File: src/rtl/alu_seq_pkg.sv
// alu_seq_pkg: opcodes, FSM states and helpers shared by the sequential ALU.
package alu_seq_pkg;
  localparam logic [1:0] OP_SUB        = 2'd0;
  localparam logic [1:0] OP_NAND       = 2'd1;
  localparam logic [1:0] OP_LEAD_ONES  = 2'd2;
  localparam logic [1:0] OP_ONEHOT_DEC = 2'd3;
  typedef enum logic [1:0] {ST_IDLE, ST_BUSY, ST_DONE} state_t;
  // True when n does not fit in w unsigned bits, i.e. n > 2^w-1.
  function automatic logic exceeds(input int unsigned n, input int unsigned w);
    return (n >> w) != 0;
  endfunction
endpackage

File: src/rtl/alu_seq_lead_ones_scanner.sv
// lead_ones_scanner: serial MSB-first leading-ones counter, one bit per cycle.
module lead_ones_scanner #(
  parameter int WIDTH = 4,
  localparam int CW = $clog2(2*WIDTH+1),
  localparam int IW = $clog2(2*WIDTH)
) (
  input  logic               clk,
  input  logic               rst,
  input  logic               start,
  input  logic [2*WIDTH-1:0] vector,
  output logic               done,
  output logic [CW-1:0]      count
);
  logic          active;
  logic [IW-1:0] idx;
  logic [CW-1:0] cnt;
  // done and count describe the bit inspected this cycle, so the caller can register the final count directly.
  assign done  = active & (~vector[idx] | (idx == '0));
  assign count = cnt + CW'(vector[idx]);
  always_ff @(posedge clk or posedge rst)
    if (rst) begin
      active <= 1'b0;
      idx    <= '0;
      cnt    <= '0;
    end else if (start) begin
      active <= 1'b1;
      idx    <= IW'(2*WIDTH-1);
      cnt    <= '0;
    end else if (active) begin
      active <= ~done;
      idx    <= idx - 1'b1;
      cnt    <= count;
    end
endmodule

File: src/rtl/alu_seq.sv
// alu_seq: handshaked sequential ALU with registered result and sticky overflow/error flags.
module alu_seq
  import alu_seq_pkg::*;
#(
  parameter int WIDTH = 4
) (
  input  logic             i_clk,
  input  logic             i_rst,
  input  logic             i_valid,
  output logic             o_ready,
  input  logic [1:0]       i_op,
  input  logic [WIDTH-1:0] i_a,
  input  logic [WIDTH-1:0] i_b,
  output logic             o_valid,
  input  logic             i_ready,
  output logic [WIDTH-1:0] o_y,
  output logic             o_overflow,
  output logic             o_err,
  input  logic             i_clr_flags,
  output logic             o_sticky_ovf,
  output logic             o_sticky_err
);
  localparam int CW = $clog2(2*WIDTH+1);
  state_t             state, next;
  logic [2*WIDTH-1:0] v, v_q;
  logic [CW-1:0]      pos, count;
  logic [WIDTH-1:0]   diff, ry;
  logic               rovf, rerr, accept, deliver, done;
  assign v       = {i_b, i_a};
  assign o_ready = (state == ST_IDLE) && !i_rst;
  assign accept  = i_valid & o_ready;
  assign o_valid = state == ST_DONE;
  assign deliver = o_valid & i_ready;
  lead_ones_scanner #(.WIDTH(WIDTH)) u_scan (
    .clk(i_clk), .rst(i_rst), .start(accept && i_op == OP_LEAD_ONES),
    .vector(v_q), .done(done), .count(count)
  );
  // Scan downward so the last hit is the lowest set bit; all-zero leaves pos=0.
  always_comb begin
    pos = '0;
    for (int i = 2*WIDTH-1; i >= 0; i--)
      if (v[i]) pos = CW'(i);
  end
  always_comb begin
    diff = i_a - i_b;
    ry   = i_op == OP_SUB ? diff : i_op == OP_NAND ? ~(i_a & i_b) : WIDTH'(pos);
    rovf = i_op == OP_SUB ? (i_a[WIDTH-1] != i_b[WIDTH-1]) && (diff[WIDTH-1] != i_a[WIDTH-1])
         : i_op == OP_ONEHOT_DEC ? exceeds(32'(pos), WIDTH) : 1'b0;
    rerr = (i_op == OP_ONEHOT_DEC) && ($countones(v) != 1);
  end
  always_ff @(posedge i_clk or posedge i_rst)
    if (i_rst) state <= ST_IDLE;
    else       state <= next;
  always_comb begin
    next = state;
    next = state == ST_IDLE ? (accept ? (i_op == OP_LEAD_ONES ? ST_BUSY : ST_DONE) : ST_IDLE)
         : state == ST_BUSY ? (done ? ST_DONE : ST_BUSY)
         : (i_ready ? ST_IDLE : ST_DONE);
  end
  always_ff @(posedge i_clk or posedge i_rst)
    if (i_rst) begin
      v_q          <= '0;
      o_y          <= '0;
      o_overflow   <= 1'b0;
      o_err        <= 1'b0;
      o_sticky_ovf <= 1'b0;
      o_sticky_err <= 1'b0;
    end else begin
      if (accept) v_q <= v;
      if (accept && i_op != OP_LEAD_ONES) {o_y, o_overflow, o_err} <= {ry, rovf, rerr};
      else if (state == ST_BUSY && done) {o_y, o_overflow, o_err} <= {WIDTH'(count), exceeds(32'(count), WIDTH), 1'b0};
      // A delivery in the same cycle as a clear keeps the flag set.
      o_sticky_ovf <= (deliver & o_overflow) | (o_sticky_ovf & ~i_clr_flags);
      o_sticky_err <= (deliver & o_err) | (o_sticky_err & ~i_clr_flags);
    end
endmodule
File: config.mk
export PLATFORM = asap7
export DESIGN_NAME = alu_seq
export DESIGN_NICKNAME = d
export VERILOG_FILES = /design/src/rtl/alu_seq_pkg.sv /design/src/rtl/alu_seq_lead_ones_scanner.sv /design/src/rtl/alu_seq.sv
export SDC_FILE = /design/constraint.sdc
export NUM_CORES = 1
export LEC_CHECK = 0
export BUFFER_PORTS_ARGS = -buffer_cell BUFx2_ASAP7_75t_R
export CORE_MARGIN = 1.5
export CORE_UTILIZATION = 40
export CORNER = BC
export CTS_BUF_LIST = BUFx8_ASAP7_75t_R BUFx16f_ASAP7_75t_R
export DETAILED_ROUTE_END_ITERATION = 10
export PLACE_DENSITY = 0.66
export SLEW_MARGIN = 20
export SYNTH_ARGS = -nofsm -noshare
export SYNTH_HDL_FRONTEND = slang
export SYNTH_SLANG_ARGS = --single-unit
File: constraint.sdc
# times in ps, capacitances in fF
create_clock -name i_clk -period 550 [get_ports i_clk]
set_input_delay 27.5 -clock i_clk [delete_from_list [all_inputs] [get_ports i_clk]]
set_output_delay 27.5 -clock i_clk [all_outputs]
set_load 1 [all_outputs]
File: asap7_excerpts/config.mk
# Excerpt of asap7/config.mk
# The design's config.mk overrides what is set with ?=.
export DONT_USE_CELLS          = *x1p*_ASAP7* *xp*_ASAP7*
export DONT_USE_CELLS          += SDF* ICG*
export MIN_ROUTING_LAYER       ?= M2
export MIN_CLK_ROUTING_LAYER   ?= M4
export MAX_ROUTING_LAYER       ?= M7
File: asap7_excerpts/tech.lef
# Excerpt of asap7/lef/asap7_tech_1x_201209.lef
LAYER M2
  TYPE ROUTING ;
  DIRECTION HORIZONTAL ;
  WIDTH 0.018 ;
  PITCH 0.045 0.036 ;
END M2
LAYER M3
  TYPE ROUTING ;
  DIRECTION VERTICAL ;
  PITCH 0.036 ;
  WIDTH 0.018 ;
END M3
LAYER M4
  TYPE ROUTING ;
  DIRECTION HORIZONTAL ;
  PITCH 0.048 ;
  WIDTH 0.024 ;
END M4
LAYER M5
  TYPE ROUTING ;
  DIRECTION VERTICAL ;
  PITCH 0.048 ;
  WIDTH 0.024 ;
END M5
LAYER M6
  TYPE ROUTING ;
  DIRECTION HORIZONTAL ;
  PITCH 0.064 ;
  WIDTH 0.032 ;
END M6
LAYER M7
  TYPE ROUTING ;
  DIRECTION VERTICAL ;
  PITCH 0.064 ;
  WIDTH 0.032 ;
  TYPE ROUTING ;
  DIRECTION VERTICAL ;
END M7
# Excerpt of asap7/lef/asap7sc7p5t_28_R_1x_220121a.lef
SITE asap7sc7p5t
  CLASS CORE ;
  SIZE 0.054 BY 0.270 ;
END asap7sc7p5t
File: asap7_excerpts/setRC.tcl
# Excerpt of asap7/setRC.tcl
# Resistance in kohm and capacitance in fF, per um of wire. Final timing uses extracted values instead.
set_layer_rc -layer M2 -resistance 4.62311E-02 -capacitance 1.84542E-01
set_layer_rc -layer M3 -resistance 3.63251E-02 -capacitance 1.53955E-01
set_layer_rc -layer M4 -resistance 2.03083E-02 -capacitance 1.89434E-01
set_layer_rc -layer M5 -resistance 1.93005E-02 -capacitance 1.71593E-01
set_layer_rc -layer M6 -resistance 1.18619E-02 -capacitance 1.76146E-01
set_layer_rc -layer M7 -resistance 1.25311E-02 -capacitance 1.47030E-01
set_wire_rc -signal -resistance 3.23151E-02 -capacitance 1.73323E-01
set_wire_rc -clock -resistance 5.13971E-02 -capacitance 1.44549E-01
File: asap7_excerpts/cells.lib
/* An excerpt, not the whole library; the values are those that the flow read. It holds, for a
   selection of cell families, the type with the most total area after synthesis. It also covers
   part of the worst setup path after layout. Delay tables are given for some arcs of that path. Of
   an arc's conditions, only those that set its delay on the path are kept. The other tables are
   samples, cut to their first index points. Units and nominal conditions, the same in each file,
   are given once. Other cells, attributes and tables are omitted. */
/* asap7/lib/NLDM/asap7sc7p5t_AO_RVT_FF_nldm_211120.lib.gz */
library (asap7sc7p5t_AO_RVT_FF_nldm_211120) {
  delay_model : table_lookup;
  capacitive_load_unit (1,ff);
  leakage_power_unit : "1pW";
  time_unit : "1ps";
  voltage_unit : "1V";
  input_threshold_pct_fall : 50;
  input_threshold_pct_rise : 50;
  nom_temperature : 0;
  nom_voltage : 0.77;
  output_threshold_pct_fall : 50;
  output_threshold_pct_rise : 50;
  slew_lower_threshold_pct_fall : 10;
  slew_lower_threshold_pct_rise : 10;
  slew_upper_threshold_pct_fall : 90;
  slew_upper_threshold_pct_rise : 90;
  operating_conditions (PVT_0P77V_0C) {
    process : 1;
    temperature : 0;
    voltage : 0.77;
  }
  lu_table_template (delay_template_7x7_x1) {
    variable_1 : input_net_transition;
    variable_2 : total_output_net_capacitance;
  }
  cell (AO32x1_ASAP7_75t_R) {
    area : 0.11664;
    pin (Y) {
      direction : output;
      function : "(A1 * A2 * A3) + (B1 * B2)";
      max_capacitance : 46.08;
      timing () {
        related_pin : "B2";
        timing_sense : positive_unate;
        timing_type : combinational;
        when : "(A1 * A2 * !A3 * B1)";
        cell_rise (delay_template_7x7_x1) {
          index_1 ("5, 10, 20, 40, 80, 160, 320");
          index_2 ("0.72, 1.44, 2.88, 5.76, 11.52, 23.04, 46.08");
          values ( \
            "16.6578, 19.4343, 24.0798, 32.2333, 47.5734, 77.7827, 138.059", \
            "17.5846, 20.3581, 25.0001, 33.1576, 48.5032, 78.7125, 138.99", \
            "19.3495, 22.13, 26.7757, 34.9579, 50.3137, 80.5245, 140.807", \
            "22.0247, 24.8697, 29.5806, 37.8695, 53.2659, 83.4918, 143.78", \
            "26.0084, 28.9293, 33.7776, 42.1658, 57.6317, 87.9771, 148.256", \
            "30.9863, 34.1096, 39.1903, 47.7604, 63.3701, 93.6352, 154.055", \
            "36.3246, 39.8968, 45.4305, 54.385, 70.2028, 100.733, 160.873" \
          );
        }
      }
    }
    pin (A1) {
      direction : input;
      capacitance : 0.555933;
    }
    pin (A2) {
      direction : input;
      capacitance : 0.469737;
    }
    pin (A3) {
      direction : input;
      capacitance : 0.517448;
    }
    pin (B1) {
      direction : input;
      capacitance : 0.485909;
    }
    pin (B2) {
      direction : input;
      capacitance : 0.443089;
    }
  }
}
/* asap7/lib/NLDM/asap7sc7p5t_INVBUF_RVT_FF_nldm_220122.lib.gz */
library (asap7sc7p5t_INVBUF_RVT_FF_nldm_211120) {
  cell (INVx1_ASAP7_75t_R) {
    area : 0.04374;
    leakage_power () {
      value : 32.6162;
    }
    pin (Y) {
      direction : output;
      function : "!A";
      max_capacitance : 46.08;
    }
    pin (A) {
      direction : input;
      capacitance : 0.683716;
    }
  }
}
/* asap7/lib/NLDM/asap7sc7p5t_OA_RVT_FF_nldm_211120.lib.gz */
library (asap7sc7p5t_OA_RVT_FF_nldm_211120) {
  lu_table_template (delay_template_7x7_x1) {
    variable_1 : input_net_transition;
    variable_2 : total_output_net_capacitance;
  }
  cell (OA211x2_ASAP7_75t_R) {
    area : 0.11664;
    pin (Y) {
      direction : output;
      function : "(A1 * B * C) + (A2 * B * C)";
      max_capacitance : 92.16;
      timing () {
        related_pin : "A1";
        timing_sense : positive_unate;
        timing_type : combinational;
        cell_rise (delay_template_7x7_x1) {
          index_1 ("5, 10, 20, 40, 80, 160, 320");
          index_2 ("1.44, 2.88, 5.76, 11.52, 23.04, 46.08, 92.16");
          values ( \
            "19.359, 22.2435, 27.0076, 35.3296, 50.8627, 81.2559, 141.809", \
            "20.7787, 23.5675, 28.3545, 36.6793, 52.2151, 82.6145, 143.169", \
            "23.5121, 26.3686, 31.1376, 39.4683, 55.003, 85.4034, 145.958", \
            "28.0014, 30.8976, 35.7234, 44.0786, 59.5893, 89.9978, 150.557", \
            "33.9644, 36.8678, 41.6748, 50.0743, 65.5818, 96.2303, 156.845", \
            "41.4382, 44.5349, 49.4355, 57.8493, 73.4317, 103.985, 165.014", \
            "50.4811, 53.9209, 59.2136, 67.7377, 83.2293, 113.633, 174.25" \
          );
        }
      }
    }
    pin (A1) {
      direction : input;
      capacitance : 0.541166;
    }
    pin (A2) {
      direction : input;
      capacitance : 0.570419;
    }
    pin (B) {
      direction : input;
      capacitance : 0.437017;
    }
    pin (C) {
      direction : input;
      capacitance : 0.447261;
    }
  }
  cell (OA21x2_ASAP7_75t_R) {
    area : 0.10206;
    leakage_power () {
      value : 118.393;
    }
    pin (Y) {
      direction : output;
      function : "(A1 * B) + (A2 * B)";
      max_capacitance : 92.16;
    }
    pin (A1) {
      direction : input;
      capacitance : 0.618357;
    }
    pin (A2) {
      direction : input;
      capacitance : 0.64849;
    }
    pin (B) {
      direction : input;
      capacitance : 0.636321;
    }
  }
}
/* asap7/lib/NLDM/asap7sc7p5t_SIMPLE_RVT_FF_nldm_211120.lib.gz */
library (asap7sc7p5t_SIMPLE_RVT_FF_nldm_250407) {
  cell (NAND2x1_ASAP7_75t_R) {
    area : 0.08748;
    cell_leakage_power : 73.0228;
    leakage_power () {
      value : 73.0228;
    }
    pin (Y) {
      direction : output;
      function : "(!A) + (!B)";
      max_capacitance : 46.08;
    }
    pin (A) {
      direction : input;
      capacitance : 1.07898;
    }
    pin (B) {
      direction : input;
      capacitance : 1.08055;
    }
  }
}
/* asap7/lib/NLDM/asap7sc7p5t_SEQ_RVT_FF_nldm_220123.lib */
library (asap7sc7p5t_SEQ_RVT_FF_nldm_220123) {
  lu_table_template (delay_template_7x7) {
    variable_1 : input_net_transition;
    variable_2 : total_output_net_capacitance;
  }
  power_lut_template (passive_power_template_7x1) {
    variable_1 : input_transition_time;
  }
  cell (DFFASRHQNx1_ASAP7_75t_R) {
    area : 0.37908;
    leakage_power () {
      value : 190.671;
    }
    pin (QN) {
      direction : output;
      function : "IQN";
      max_capacitance : 46.08;
      timing () {
        related_pin : "CLK";
        timing_sense : non_unate;
        timing_type : rising_edge;
        cell_fall (delay_template_7x7) {
          index_1 ("5, 10, 20, 40, 80, 160, 320");
          index_2 ("0.72, 1.44, 2.88, 5.76, 11.52, 23.04, 46.08");
          values ( \
            "36.5224, 40.4407, 46.7566, 56.3899, 71.9257, 99.6584, 153.253", \
            "38.0546, 41.9779, 48.2945, 57.9249, 73.4601, 101.169, 154.744", \
            "40.8568, 44.7739, 51.0991, 60.73, 76.2625, 103.966, 157.508", \
            "45.0069, 48.9207, 55.2367, 64.8754, 80.4174, 108.155, 161.747", \
            "50.5199, 54.4289, 60.7485, 70.3828, 85.9414, 113.695, 167.257", \
            "57.7569, 61.6462, 67.9493, 77.5765, 93.1119, 120.851, 174.49", \
            "66.8251, 70.6945, 76.9778, 86.5942, 102.135, 129.85, 183.41" \
          );
        }
      }
    }
    pin (CLK) {
      direction : input;
      capacitance : 0.503152;
      internal_power () {
        when : "(!D * !RESETN * !SETN * !QN)";
        rise_power (passive_power_template_7x1) {
          index_1 ("5, 10, 20");
          values ( \
            "0.3345, 0.32966, 0.324972" \
          );
        }
      }
    }
    pin (D) {
      direction : input;
      capacitance : 0.623429;
    }
    pin (RESETN) {
      direction : input;
      capacitance : 0.802909;
    }
    pin (SETN) {
      direction : input;
      capacitance : 1.16446;
    }
    ff (IQN,IQNN) {
      clear : "!SETN";
      clocked_on : "CLK";
      next_state : "!D";
      preset : "!RESETN";
    }
  }
}
# ---- After elaboration in Yosys (flattened, before gate mapping)
# Index checks and enable logic that the tools add are counted.
dict set report op_classes {
  add_sub_neg 10
  magnitude_cmp 1
  n_eq_ne 9
  mux 30
  bitwise 15
  n_reduce_logical 12
}
# op n
set ops {}
lappend ops {{$mux 4} 12}
lappend ops {{$mux 2} 6}
lappend ops {{$mux 3} 4}
lappend ops {{$add 1x1->2} 4}
lappend ops {{$and 1x1->1} 7}
lappend ops {{$mux 1} 7}
lappend ops {{$add 2x2->3} 2}
lappend ops {{$eq 2x2->1 const B} 3}
lappend ops {{$logic_and 1x1->1} 6}
lappend ops {{$add 3x3->4} 1}
lappend ops {{$add 4x1->4} 1}
lappend ops {{$and 4x4->4} 1}
lappend ops {{$eq 2x1->1 const B} 2}
lappend ops {{$logic_not 2->1} 2}
lappend ops {{$lt 3x4->1 const B} 1}
lappend ops {{$ne 4x1->1 const B} 1}
lappend ops {{$not 4->4} 1}
lappend ops {{$reduce_bool 2->1} 2}
lappend ops {{$sub 4x4->4} 1}
lappend ops {{$bmux 1 s3} 1}
lappend ops {{$logic_not 3->1} 1}
lappend ops {{$not 1->1} 3}
lappend ops {{$or 1x1->1} 3}
lappend ops {{$sub 3x1->3 const B} 1}
lappend ops {{other kinds (3)} 4}
dict set report totals {
  reg_bits 26
  input_bits 15
  out_inout_bits 10
  word_cells 87
}

# ---- Longest topological paths before layout
dict set report depth {
  word_depth 11
  mapped_depth 9
  mapped_depth_nobuf 9
}

# ---- Cells and area by module
# A second synthesis with hierarchy kept.
dict set report hier_totals {
  hier_cells 225
  area_unflattened_um2 28.591
}
# module n_inst cells_each area_each_um2 seq_area_each_um2
set by_module_without_submodules {}
lappend by_module_without_submodules {alu_seq 1 150 18.881 6.823}
lappend by_module_without_submodules {lead_ones_scanner 1 75 9.710 3.033}

# ---- Worst setup path before layout
# No wires, ideal clock.
dict set report synth_timing {
  path_type {input to register}
  from {in i_a[3]}
  to {reg o_err}
  setup_ps 5.7
  arrival_ps 229.4
  required_time_ps 544.3
  slack_ps 314.8
  stages 8
  path_buffers 1
  cell_sequence {BUFx2 > INVx1 > FAx1 > NOR3x1 > OR3x1 > AO221x1 > AO221x1 > AO32x1}
}
dict set report synth_between {
  elab_chain_len 6
}
# element line_no
set synth_lines {}
lappend synth_lines {{from (decl)} alu_seq.sv:12} ;# input logic [WIDTH-1:0] i_a,
lappend synth_lines {{$add 1x1->2 (implied by the code)} alu_seq.sv:49} ;# rerr = (i_op == OP_ONEHOT_DEC) && ($countones(v) != 1);
lappend synth_lines {{$add 2x2->3 (implied by the code)} alu_seq.sv:49}
lappend synth_lines {{$add 3x3->4 (implied by the code)} alu_seq.sv:49}
lappend synth_lines {{$ne 4x1->1} alu_seq.sv:49}
lappend synth_lines {{$logic_and 1x1->1} alu_seq.sv:49}
lappend synth_lines {{$mux 1} alu_seq.sv:70} ;# if (accept && i_op != OP_LEAD_ONES) {o_y, o_overflow, o_err} <= {ry, rovf, rerr};
lappend synth_lines {{to (signal assigned)} alu_seq.sv:70}
lappend synth_lines {{to (signal assigned)} alu_seq.sv:71} ;# else if (state == ST_BUSY && done) {o_y, o_overflow, o_err} <= {WIDTH'(count), exceeds(32'(count), WIDTH), 1'b ...
lappend synth_lines {{to (decl)} alu_seq.sv:18} ;# output logic o_err,
# Every way passes these cells.
# A chain may end at the register's enable or synchronous reset.

# ---- Worst setup path in the final report
dict set report layout_timing {
  from {reg u_scan.idx[0]}
  to {reg o_y[2]}
}
dict set report layout_between {
  elab_chain_len 7
  word_cells_on_any_way 11
  classes_between {add/sub (1); mux (4); bitwise (3); reduce/logical (3)}
}
# element line_no
set layout_lines {}
lappend layout_lines {{from (decl)} alu_seq_lead_ones_scanner.sv:15} ;# logic [IW-1:0] idx;
lappend layout_lines {{from (signal assigned)} alu_seq_lead_ones_scanner.sv:27} ;# idx <= IW'(2*WIDTH-1);
lappend layout_lines {{from (signal assigned)} alu_seq_lead_ones_scanner.sv:31} ;# idx <= idx - 1'b1;
lappend layout_lines {{branches (longest 7 deep; another with $add 4x1->4)} n/a}
lappend layout_lines {{to (signal assigned)} alu_seq.sv:70}
lappend layout_lines {{to (signal assigned)} alu_seq.sv:71}
lappend layout_lines {{to (decl)} alu_seq.sv:16} ;# output logic [WIDTH-1:0] o_y,
# Several ways; the timed one is not identified. The select of a mux whose other input is x is not followed.

# ---- Cells and area after synthesis, for the excerpt's cell types
# cell_type n total_area_um2
set synth_cells_by_type {}
lappend synth_cells_by_type {DFFASRHQNx1 26 9.856}
lappend synth_cells_by_type {OA21x2 17 1.735}
lappend synth_cells_by_type {INVx1 33 1.443}
lappend synth_cells_by_type {NAND2x1 15 1.312}
lappend synth_cells_by_type {OA211x2 7 0.816}
lappend synth_cells_by_type {AO32x1 4 0.467}
lappend synth_cells_by_type {{types not in the excerpt (30)} 108 11.926}
lappend synth_cells_by_type {{all cells} 210 27.556}

# ---- Cell delays on the worst setup path of the routed design
# Loads are pin plus wire capacitance. Wire resistance can move a delay away from a plain table lookup.
dict set report layout_path_start {
  path_type {register to register}
  launch_clk_at_ps 34.5
}
# cell_type pins edges input_wire_delay_ps in_slew_ps load_fF arc_delay_ps
set layout_arcs {}
lappend layout_arcs {DFFASRHQNx1 {CLK to QN} {rise to fall} 0.0 14.0 12.48 75.3}
lappend layout_arcs {NAND2x1 {B to Y} {fall to rise} 3.0 76.6 0.69 17.6}
lappend layout_arcs {OA21x2 {B to Y} {rise to rise} 0.1 19.1 1.70 19.2}
lappend layout_arcs {AO32x1 {B2 to Y} {rise to rise} 0.2 11.3 4.17 28.7}
lappend layout_arcs {OA211x2 {A1 to Y} {rise to rise} 0.5 30.4 6.62 34.5}
lappend layout_arcs {XNOR2x1 {B to Y} {rise to rise} 0.5 26.1 0.94 18.2}
lappend layout_arcs {AO221x2 {B1 to Y} {rise to rise} 0.1 18.6 0.71 23.3}
dict set report layout_capture {
  arrival_ps 255.6
  required_time_ps 572.1
  slack_ps 316.5
}

==> results.md <==
* Status: completed
* FF-to-FF Start: u_scan.idx[0]
* IO Count at 25
* Area contributors post-synth: DFFASRHQNx1 (36%), OA21x2 (6.3%), INVx1 (5.2%)
* Leakage at 15.7 nW
* DRT iter0 DRCs at 72
* # setup viols final at 0
* Max Fclk at 4280 MHz
* R2R Setup Slk at 316 ps
* Clock slew at reported path FFs at 15 ps
* PD cells at 12000 nW/um2
* WL M4 at 43 um
* Clock latency on the worst-skew pair at 35 ps
* Gpl congestion at 0.545
* Yosys cell types at 36
* M3 WL at 237 um
* Vias in the first global route at 1827
* Placement row count at 30
* Most frequent cells in the layout: INVx1 (33), BUFx2 (26), DFFASRHQNx1 (26), TIEHIx1 (26), OA21x2 (17)
* First-pass GRT wire length at 843 um
* Rel. slew slack at 0.468
* Post-layout util at 0.475
* Netlist Area Pre-Place at 27.6 um2
* Die height at 11.3 um
* Detailed Routing Iterations Pass 1 at 2
* Post_cts resized at 0
* Root Buffer Master: BUFx8
* Yosys top cell area share at 0.358
* Total grt overflow at 0
* Num CTS Buffers at 3
* IO buf count at 24
* #FFs+latches synth at 26
* Slew @ Worst Pin at 170 ps
* # H-tree levels at 1
* Finished Layout Cells at 314
* Final Hold Fails at 0
* Setup TNS at 0 ps
* Initial core utilization at 0.412
* Post-DRT Antenna Nets at 0
* Placed insts at 308
* Syn avg cell area at 0.131 um2
* Full die area at 128 um2
* Final Slew Violations at 0
* CP Data Required Time at 572 ps
* Most common cell after layout, fill and taps aside: INVx1
* Share of cells above drive strength 1 at 0.323
* Nets at 273
* Area leader, netlist: DFFASRHQNx1
* Hold worst-path end: o_sticky_err
* Worst clock skew at 1.66 ps
* Longest Clk Path Bufs at 2
* Largest net degree at the start of global routing at 29
* Max FO, Critical Path at 14
* Max Cap Viol at 0
* Place WS at 288 ps
* Diodes inserted at 0
* Clock sinks at 26
* Ys Warns at 1
* RSZ-0062 raised after global routing: no
* Peak VDD IR at 2120 uV
* Layout area overhead at 15.4%
* Min-delay worst type: in2reg
* Register area share after synthesis at 0.358
* Top FF cell, synth: DFFASRHQNx1
* Hold_sp: i_clr_flags
* Tmin final at 234 ps
* Total wire length at 508 um
* Cells after synthesis at 210
* DR vias/cell at 6.23
* Routed via count at 1957
* WHS at 8.46 ps
* CP Class: reg2reg
* Dpl hpwl at 403 um
* RR Endpoint: o_y[2]
* DRT M2 WL at 214 um
* Tot GR Track Use at 0.0502
* CTS tree: done
* CP endpoint kind: register
* Die X at 11.3 um
* Filler cells at 398
* Asr flop ratio synth at 1.00
* Worst Hold Depth at 3
* Fin crit share at 0.425
* Arr. time, crit path at 256 ps
* Core Area at 66.9 um2
* FF-to-FF path depth at 6
* Final setup margin at 316 ps
* DRC at 0
* DR WL/cell at 1.62 um
* Startpoint types: register
## worst max-delay path by stage
stage                       start  endpoint  slack, ps  depth (start not counted)
floorplan                  i_a[3]     o_err        315                          8
global placement            i_rst    o_y[0]        291                          7
detailed placement          i_rst    o_y[0]        288                          7
CTS                 u_scan.idx[0]    o_y[2]        318                          6
global route        u_scan.idx[0]    o_y[2]        309                          6
finish              u_scan.idx[0]    o_y[2]        316                          6
## Yosys cell counts, drive strengths merged (5+ instances only)
| cell type | count |
|---|---|
| AO21 | 15 |
| OR3 | 7 |
| NAND2 | 15 |
| INV | 34 |
| NOR2 | 11 |
| OA211 | 7 |
| BUF | 11 |
| OR2 | 5 |
| AND2 | 9 |
| XNOR2 | 6 |
| AND3 | 12 |
| OA21 | 17 |
| DFFASRHQN | 26 |
## sequential cells by signal, summed over array words and instances (netlist names)
register       flops
o_err              1
o_overflow         1
o_sticky_err       1
o_sticky_ovf       1
o_y                4
state              2
u_scan.active      1
u_scan.cnt         4
u_scan.idx         3
v_q                8
## routing by layer
layer | vias to the layer above | GRT usage | share of wire
M1 | 764 | - | -
M2 | 1085 | 0.124 | 0.42
M3 | 97 | 0.0945 | 0.47
M4 | 11 | 0.0148 | 0.085
M5 | 0 | 0.0116 | 0.024
M6 | 0 | 0 | 0
M7 | - | 0 | 0
## cells by family after synthesis
family / count (synthesis) / synth area share
XOR/XNOR: 8 / 0.0471
buffers and inverters: 45 / 0.0942
AO/OA/AOI/OAI: 63 / 0.265
other: 1 / 0.00159
AND/OR/NAND/NOR: 64 / 0.213
flip-flops: 26 / 0.358
adder cells (fa/ha/maj): 3 / 0.0222
## through the flow
| stage | instance area [um2] | total power (W) |
|---|---|---|
| 2_1_floorplan | 28.6 | 0.000316 |
| 3_3_place_gp | 31.1 | 0.000333 |
| 3_5_place_dp | 31.1 | 0.000334 |
| 4_1_cts | 31.8 | 0.000383 |
| 5_1_grt | 31.8 | 0.000395 |
| 6_report | 31.8 | 0.000381 |
## power by group
part           leakage (nW)  internal [W]  switching, W  total (W)
combinational          12.2      0.000103     0.0000819   0.000184
clock                 0.506     0.0000258     0.0000232  0.0000490
sequential             3.00      0.000110     0.0000371   0.000147
total                  15.7      0.000239      0.000142   0.000381
## cell type report
| cell class | count | area (um2) | area share |
|---|---|---|---|
| repair buffers | 26 | 1.90 | 0.0596 |
| tie cells | 26 | 1.14 | 0.0358 |
| multi-input cells | 138 | 15.1 | 0.474 |
| inverters | 34 | 1.50 | 0.0472 |
| flip-flops and latches | 26 | 9.86 | 0.310 |
| clock buffers | 3 | 0.525 | 0.0165 |
| well taps | 60 | 1.75 | 0.0550 |
| clock inverters | 1 | 0.0729 | 0.00229 |
## critical path: stages (launching register included)
cell	delay, ps
DFFASRHQNx1	75
NAND2x1	18
OA21x2	19
AO32x1	29
OA211x2	35
XNOR2x1	18
AO221x2	23
## timing repair
item	in CTS	in global routing
hold buffers	2	0
setup buffers	0	0
endpoints found under the hold margin	3	0
No activity file was read; power rests on OpenSTA's default activity.
